[src/rtl/cosine_nco_if.sv]
// cosine_nco_if: control and sample bus between the modem control logic (master)
// and the cosine NCO (slave). sin_out exists only when COSINE_NCO_QUAD_EN is defined.
interface cosine_nco_if #(
    parameter int CHANNELS  = 2,
    parameter int PW        = 6,
    parameter int OUT_WIDTH = 18
);
    logic                          en;
    logic                          sync;
    logic [CHANNELS*PW-1:0]        step;
    logic [CHANNELS*PW-1:0]        offset;
    logic [CHANNELS*OUT_WIDTH-1:0] out;
    logic                          out_valid;
`ifdef COSINE_NCO_QUAD_EN
    logic [CHANNELS*OUT_WIDTH-1:0] sin_out;
`endif

    modport master (
        output en, sync, step, offset,
        input  out, out_valid
`ifdef COSINE_NCO_QUAD_EN
        , input sin_out
`endif
    );

    modport slave (
        input  en, sync, step, offset,
        output out, out_valid
`ifdef COSINE_NCO_QUAD_EN
        , output sin_out
`endif
    );
endinterface

[src/rtl/cosine_nco.sv]
// cosine_nco: multi-channel phase-accumulator carrier generator. A quarter-wave
// cosine table shared by all channels is folded by quadrant and read through a
// 3-stage pipeline. Define COSINE_NCO_QUAD_EN to add the quadrature (sin_out) path.
`ifndef CARRIER_SAMPLES_PER_PERIOD
`define CARRIER_SAMPLES_PER_PERIOD 64
`endif
`ifndef FIXDT_64_A_WIDTH
`define FIXDT_64_A_WIDTH 18
`endif

module cosine_nco #(
    parameter int CHANNELS  = 2,
    parameter int SAMPLES   = `CARRIER_SAMPLES_PER_PERIOD,
    parameter int OUT_WIDTH = `FIXDT_64_A_WIDTH
) (
    input logic         clk,
    input logic         rst,
    cosine_nco_if.slave bus
);
    localparam int PW     = $clog2(SAMPLES);
    localparam int QN     = SAMPLES / 4;
    localparam int AW     = PW - 1;           // table address spans 0..N/4 inclusive
    localparam int W      = OUT_WIDTH;
    localparam int STAGES = 3;

    typedef logic [QN:0][W-1:0] lut_t;

    // Quarter-wave table, evaluated at elaboration; it becomes a constant ROM.
    function automatic lut_t build_lut();
        lut_t t;
        real  amp, v;
        amp = 2.0 ** (W - 1) - 1.0;
        for (int k = 0; k <= QN; k++) begin
            v    = $cos(2.0 * 3.14159265358979323846 * real'(k) / real'(SAMPLES)) * amp;
            t[k] = W'($rtoi(v + 0.5));
        end
        return t;
    endfunction

    localparam lut_t LUT = build_lut();

    // Quadrant fold: returns {negate, table address}. Odd quadrants mirror the
    // address, quadrants 1 and 2 negate the magnitude.
    function automatic logic [AW:0] fold(input logic [PW-1:0] i);
        logic [AW-1:0] a;
        a = AW'(i[PW-3:0]);
        if (i[PW-2]) a = AW'(QN) - a;
        return {i[PW-1] ^ i[PW-2], a};
    endfunction

    logic              launch;
    logic [STAGES:1]   vld_pipe;

    // sync wins over en: a sync cycle never launches a sample
    assign launch = bus.en & ~bus.sync;

    // valid bits follow each launched sample set through the three stages
    always_ff @(posedge clk or posedge rst) begin
        if (rst) vld_pipe <= '0;
        else     vld_pipe <= {vld_pipe[STAGES-1:1], launch};
    end

    assign bus.out_valid = vld_pipe[STAGES];

    for (genvar c = 0; c < CHANNELS; c++) begin : g_ch
        logic [PW-1:0] acc, idx_r, stp, off;
        logic [AW:0]   f_cos;
        logic [W-1:0]  lut_r, cos_r;
        logic          neg_r;

        assign stp   = bus.step[c*PW +: PW];
        assign off   = bus.offset[c*PW +: PW];
        assign f_cos = fold(idx_r);

        // phase accumulator: sync clears, en advances modulo N
        always_ff @(posedge clk or posedge rst) begin
            if (rst)          acc <= '0;
            else if (bus.sync) acc <= '0;
            else if (bus.en)   acc <= acc + stp;
        end

        // stage 1: capture the pre-increment phase plus offset
        always_ff @(posedge clk or posedge rst) begin
            if (rst)         idx_r <= '0;
            else if (launch) idx_r <= acc + off;
        end

        // stage 2: table read and quadrant sign
        always_ff @(posedge clk or posedge rst) begin
            if (rst) begin
                lut_r <= '0;
                neg_r <= 1'b0;
            end else if (vld_pipe[1]) begin
                lut_r <= LUT[f_cos[AW-1:0]];
                neg_r <= f_cos[AW];
            end
        end

        // stage 3: apply sign; output holds between launched samples
        always_ff @(posedge clk or posedge rst) begin
            if (rst)              cos_r <= '0;
            else if (vld_pipe[2]) cos_r <= neg_r ? -lut_r : lut_r;
        end

        assign bus.out[c*W +: W] = cos_r;

`ifdef COSINE_NCO_QUAD_EN
        logic [PW-1:0] idx_s;
        logic [AW:0]   f_sin;
        logic [W-1:0]  lut_s_r, sin_r;
        logic          neg_s_r;

        // sin(i) = cos(i - N/4), folded from the same stage-1 phase
        assign idx_s = idx_r - PW'(QN);
        assign f_sin = fold(idx_s);

        // stage 2 (quadrature): table read and sign
        always_ff @(posedge clk or posedge rst) begin
            if (rst) begin
                lut_s_r <= '0;
                neg_s_r <= 1'b0;
            end else if (vld_pipe[1]) begin
                lut_s_r <= LUT[f_sin[AW-1:0]];
                neg_s_r <= f_sin[AW];
            end
        end

        // stage 3 (quadrature): apply sign
        always_ff @(posedge clk or posedge rst) begin
            if (rst)              sin_r <= '0;
            else if (vld_pipe[2]) sin_r <= neg_s_r ? -lut_s_r : lut_s_r;
        end

        assign bus.sin_out[c*W +: W] = sin_r;
`endif
    end
endmodule

[src/flat_wrapper.sv]
// flat-port wrapper written by rule: the top's interface ports become plain ports
module cosine_nco_flat 
#(
    parameter int CHANNELS  = 2,
    parameter int SAMPLES   = `CARRIER_SAMPLES_PER_PERIOD,
    parameter int OUT_WIDTH = `FIXDT_64_A_WIDTH
)
  (clk, rst, bus_en, bus_sync, bus_step, bus_offset, bus_out, bus_out_valid);
  cosine_nco_if #(.CHANNELS(CHANNELS), .PW((6)), .OUT_WIDTH(OUT_WIDTH)) bus_i ();
  input logic clk;
  input logic rst;
  input wire logic [$bits(bus_i.en)-1:0] bus_en;
  input wire logic [$bits(bus_i.sync)-1:0] bus_sync;
  input wire logic [$bits(bus_i.step)-1:0] bus_step;
  input wire logic [$bits(bus_i.offset)-1:0] bus_offset;
  output wire logic [$bits(bus_i.out)-1:0] bus_out;
  output wire logic [$bits(bus_i.out_valid)-1:0] bus_out_valid;
  assign bus_i.en = bus_en;
  assign bus_i.sync = bus_sync;
  assign bus_i.step = bus_step;
  assign bus_i.offset = bus_offset;
  assign bus_out = bus_i.out;
  assign bus_out_valid = bus_i.out_valid;
  cosine_nco #(.CHANNELS(CHANNELS), .SAMPLES(SAMPLES), .OUT_WIDTH(OUT_WIDTH)) u_core (.clk(clk), .rst(rst), .bus(bus_i));
endmodule
[config.mk]
export PLATFORM = ihp-sg13g2
export DESIGN_NAME = cosine_nco_flat
export DESIGN_NICKNAME = d
export VERILOG_FILES = /design/src/rtl/cosine_nco_if.sv /design/src/rtl/cosine_nco.sv /design/src/flat_wrapper.sv
export SDC_FILE = /design/constraint.sdc
export NUM_CORES = 1
export LEC_CHECK = 0
export BUFFER_PORTS_ARGS = -buffer_cell sg13g2_buf_2
export CORE_ASPECT_RATIO = 0.75
export CORE_MARGIN = 22
export CORE_UTILIZATION = 35
export DETAILED_ROUTE_END_ITERATION = 12
export SYNTH_ARGS = -nofsm -noshare
export SYNTH_HDL_FRONTEND = slang
export SYNTH_SLANG_ARGS = --single-unit
[constraint.sdc]
create_clock -name clk -period 2.25 [get_ports clk]
set_clock_uncertainty 0.15 [all_clocks]
set_input_delay 0.225 -clock clk [delete_from_list [all_inputs] [get_ports clk]]
set_output_delay 0.225 -clock clk [all_outputs]
set_load 0.02 [all_outputs]
==> run metrics <==
DP Wirelength=roughly 18000 um; first-pass GRT wire length=~36000 um; CTS buffer count=17; Setup crit end kind=register; core area=about 33000 sq um; # H-tree levels=4; Well Taps=0; WP depth=7; design area=about 13000 sq um; Setup crit start kind=register; required time worst endpoint=between 2 and 2.5 ns; gp weighted congestion=~0.5; WP data arrival=around 1.8 ns; syn_area_per_cell=approximately 14 sq um; FILL cells=2097; Synth Flop Type=dfrbpq_1; R2R cell count=7; setup tns final=0 ns; max-fanout violation count=1; pin count of the biggest net entering global routing=17; power per cell area=roughly 550 nW/um^2; fin. max-slew vios=0; Tot GR Track Use=~5.7%; Ports=65; period utilization=between 70% and 80%; number of global-route vias before repair=around 6000; Hold Path Class=in -> reg; Syn. warnings=1; Yosys top cell area share=about two fifths; Clock Sinks=just under 100; Post-Place Cell Area=approximately 13000 sq um; # rows=41; Hold Fails Final Rpt=0; Max-Cap Viols=0; unrepaired setup endpoints after global routing=false; Synth top cells by count=nor2_1 (106), o21ai_1 (102), dfrbpq_1 (99); setup ws final=0.4699 ns; DRT Pass-1 Iters=4; synth unique cells=33; most common cell in the netlist=nor2_1; post-CTS resize count=0; DIE AREA=~52000 sq um; via count=slightly below 6000; Area growth syn-to-layout=12.64%; final period demand of the worst path=between 1.5 and 2 ns; pre-CTS setup slack=~0.5 ns; Hold-fix buffers, CTS=0; Synth area leaders=dfrbpq_1 (41%), o21ai_1 (7.8%), a21oi_1 (7.2%); I/O Buffers=64; Via density=approximately 6.1; CP max FO=6; DR iter-0 viols=160; Gate Count Post-Synth=840; Root Driver=buf_8; Max VDD drop=6.781 mV; status=finished, violations left; Layout Nets=just under 1000; violated checks=fanout limit; fin util=40.63%; DRT antenna net count=0; maximum clock rate=between 0.5 and 0.6 GHz; GR Overflow Total=0; Die Ht=203.4 um; final cell count without fillers=~950; Post-Syn Area=about 12000 sq um; Worst-Margin Slew=0.3192 ns; initial core utilization=between 30% and 40%; wirelength, routed=22570 um; sequential area share after synthesis=roughly two fifths; # diodes=0; # Post-CTS Setup Buffers=0; Worst Hold Depth=3; die width=around 260 um; CP max-delay cell=or4_2; initial antenna violation count=0; Yosys reg bits=99; DR WL/cell=roughly 24 um; leakage power=1280 nW; worst path bufs/invs=0; crit path cell chain=or4_2, nor4_2, nand4_1, or3_2, o21ai_1, xor2_1, a21oi_1; Worst path top cell family by delay=simple AND/OR/NAND/NOR gates; worst-skew pair later-pin latency=around 0.30 ns; share of cells above drive strength 1=9.694%; CTS tree=built; Slew headroom=87.27%; Post-Syn Nets=~870; Final setup viols=0; CTS Buffer Depth=2; Setup CP Type=reg -> reg; DRC violations left=0; Critical Path Max Stage Delay=approximately 0.28 ns; Yosys top cell by area=dfrbpq_1; placed insts=919; register clock-pin slew on the reported worst setup and hold paths=roughly 0.03 ns
-- layer usage --
| metal | global-route usage [%] | up-vias | wire length (um) |
|---|---|---|---|
| Metal4 | 0 | 0 | 295 |
| Metal3 | 11.34 | 71 | 12240 |
| Metal1 | - | 3143 | - |
| Metal2 | 11.60 | 2621 | 10040 |
| Metal5 | 0 | - | 0 |
-- flip-flops by register name, summed over array words and instances (netlist names) --
name and flops:
u_core.vld_pipe 3, u_core.g_ch.neg_r 2, u_core.g_ch.cos_r 36, u_core.g_ch.acc 12
u_core.g_ch.lut_r 34, u_core.g_ch.idx_r 12
-- metrics by stage --
step | total power [mW] | hold WS, ns
floorplan | 5.081 | 0.04107
global placement | 5.767 | 0.1349
CTS | 7.434 | 0.01247
finish | 7.368 | 0.02108
detailed placement | 5.799 | 0.1384
global route | 7.789 | 0.02533
-- worst min-delay path, delay by kind of cell --
kind	cells	cell delay, ns
compound gates	1	0.05
xor+xnor	1	0.08
buf+inv	1	0.08
-- layout by cell type, fill, tap and decap left out, types with 19 or more instances in the layout --
cell	synthesis	layout
a21oi_1	94	94
a22oi_1	23	23
nand2_1	85	85
nor2_1	106	106
xnor2_1	42	42
dfrbpq_1	99	99
xor2_1	34	34
buf_2	1	67
buf_1	72	86
inv_1	34	46
nor3_1	19	19
o21ai_1	102	102
-- final timing paths --
kind / from / end / slack (ns)
max: u_core.g_ch[1].lut_r[0] / u_core.g_ch[1].cos_r[16] / 0.47
min: bus_offset[0] / u_core.g_ch[0].idx_r[0] / 0.02
max reg2reg: u_core.g_ch[1].lut_r[0] / u_core.g_ch[1].cos_r[16] / 0.47
min reg2reg: u_core.g_ch[1].cos_r[1] / u_core.g_ch[1].cos_r[1] / 0.15
max in group asynchronous: rst / u_core.g_ch[0].lut_r[3] / 1.34
min in group asynchronous: rst / u_core.g_ch[1].cos_r[15] / 0.07
-- final cells by class --
type / instances / area (sq um) / area share (%)
sequential: 99 / 4850 / 36.30
timing repair buffer: 153 / 1232 / 9.222
multi-input combinational: 633 / 6271 / 46.94
inverter: 34 / 186.9 / 1.399
clock buffer: 17 / 749.3 / 5.609
clock inverter: 13 / 70.76 / 0.5297
-- power by group --
group | switching (mW) | internal [mW]
clock | 0.521 | 1.08
combinational | 1.31 | 0.923
sequential | 0.337 | 3.20
-- logic make-up (layout without fill, tap and decap cells) --
group | after synthesis | in the layout | synth area share (%)
mux | 20 | 20 | 3.259
flops | 99 | 99 | 40.89
compound gates | 247 | 247 | 20.32
simple gates | 290 | 290 | 19.98
buf+inv | 108 | 217 | 6.242
xor+xnor | 76 | 76 | 9.302
Power figures use the tool's default switching activity.
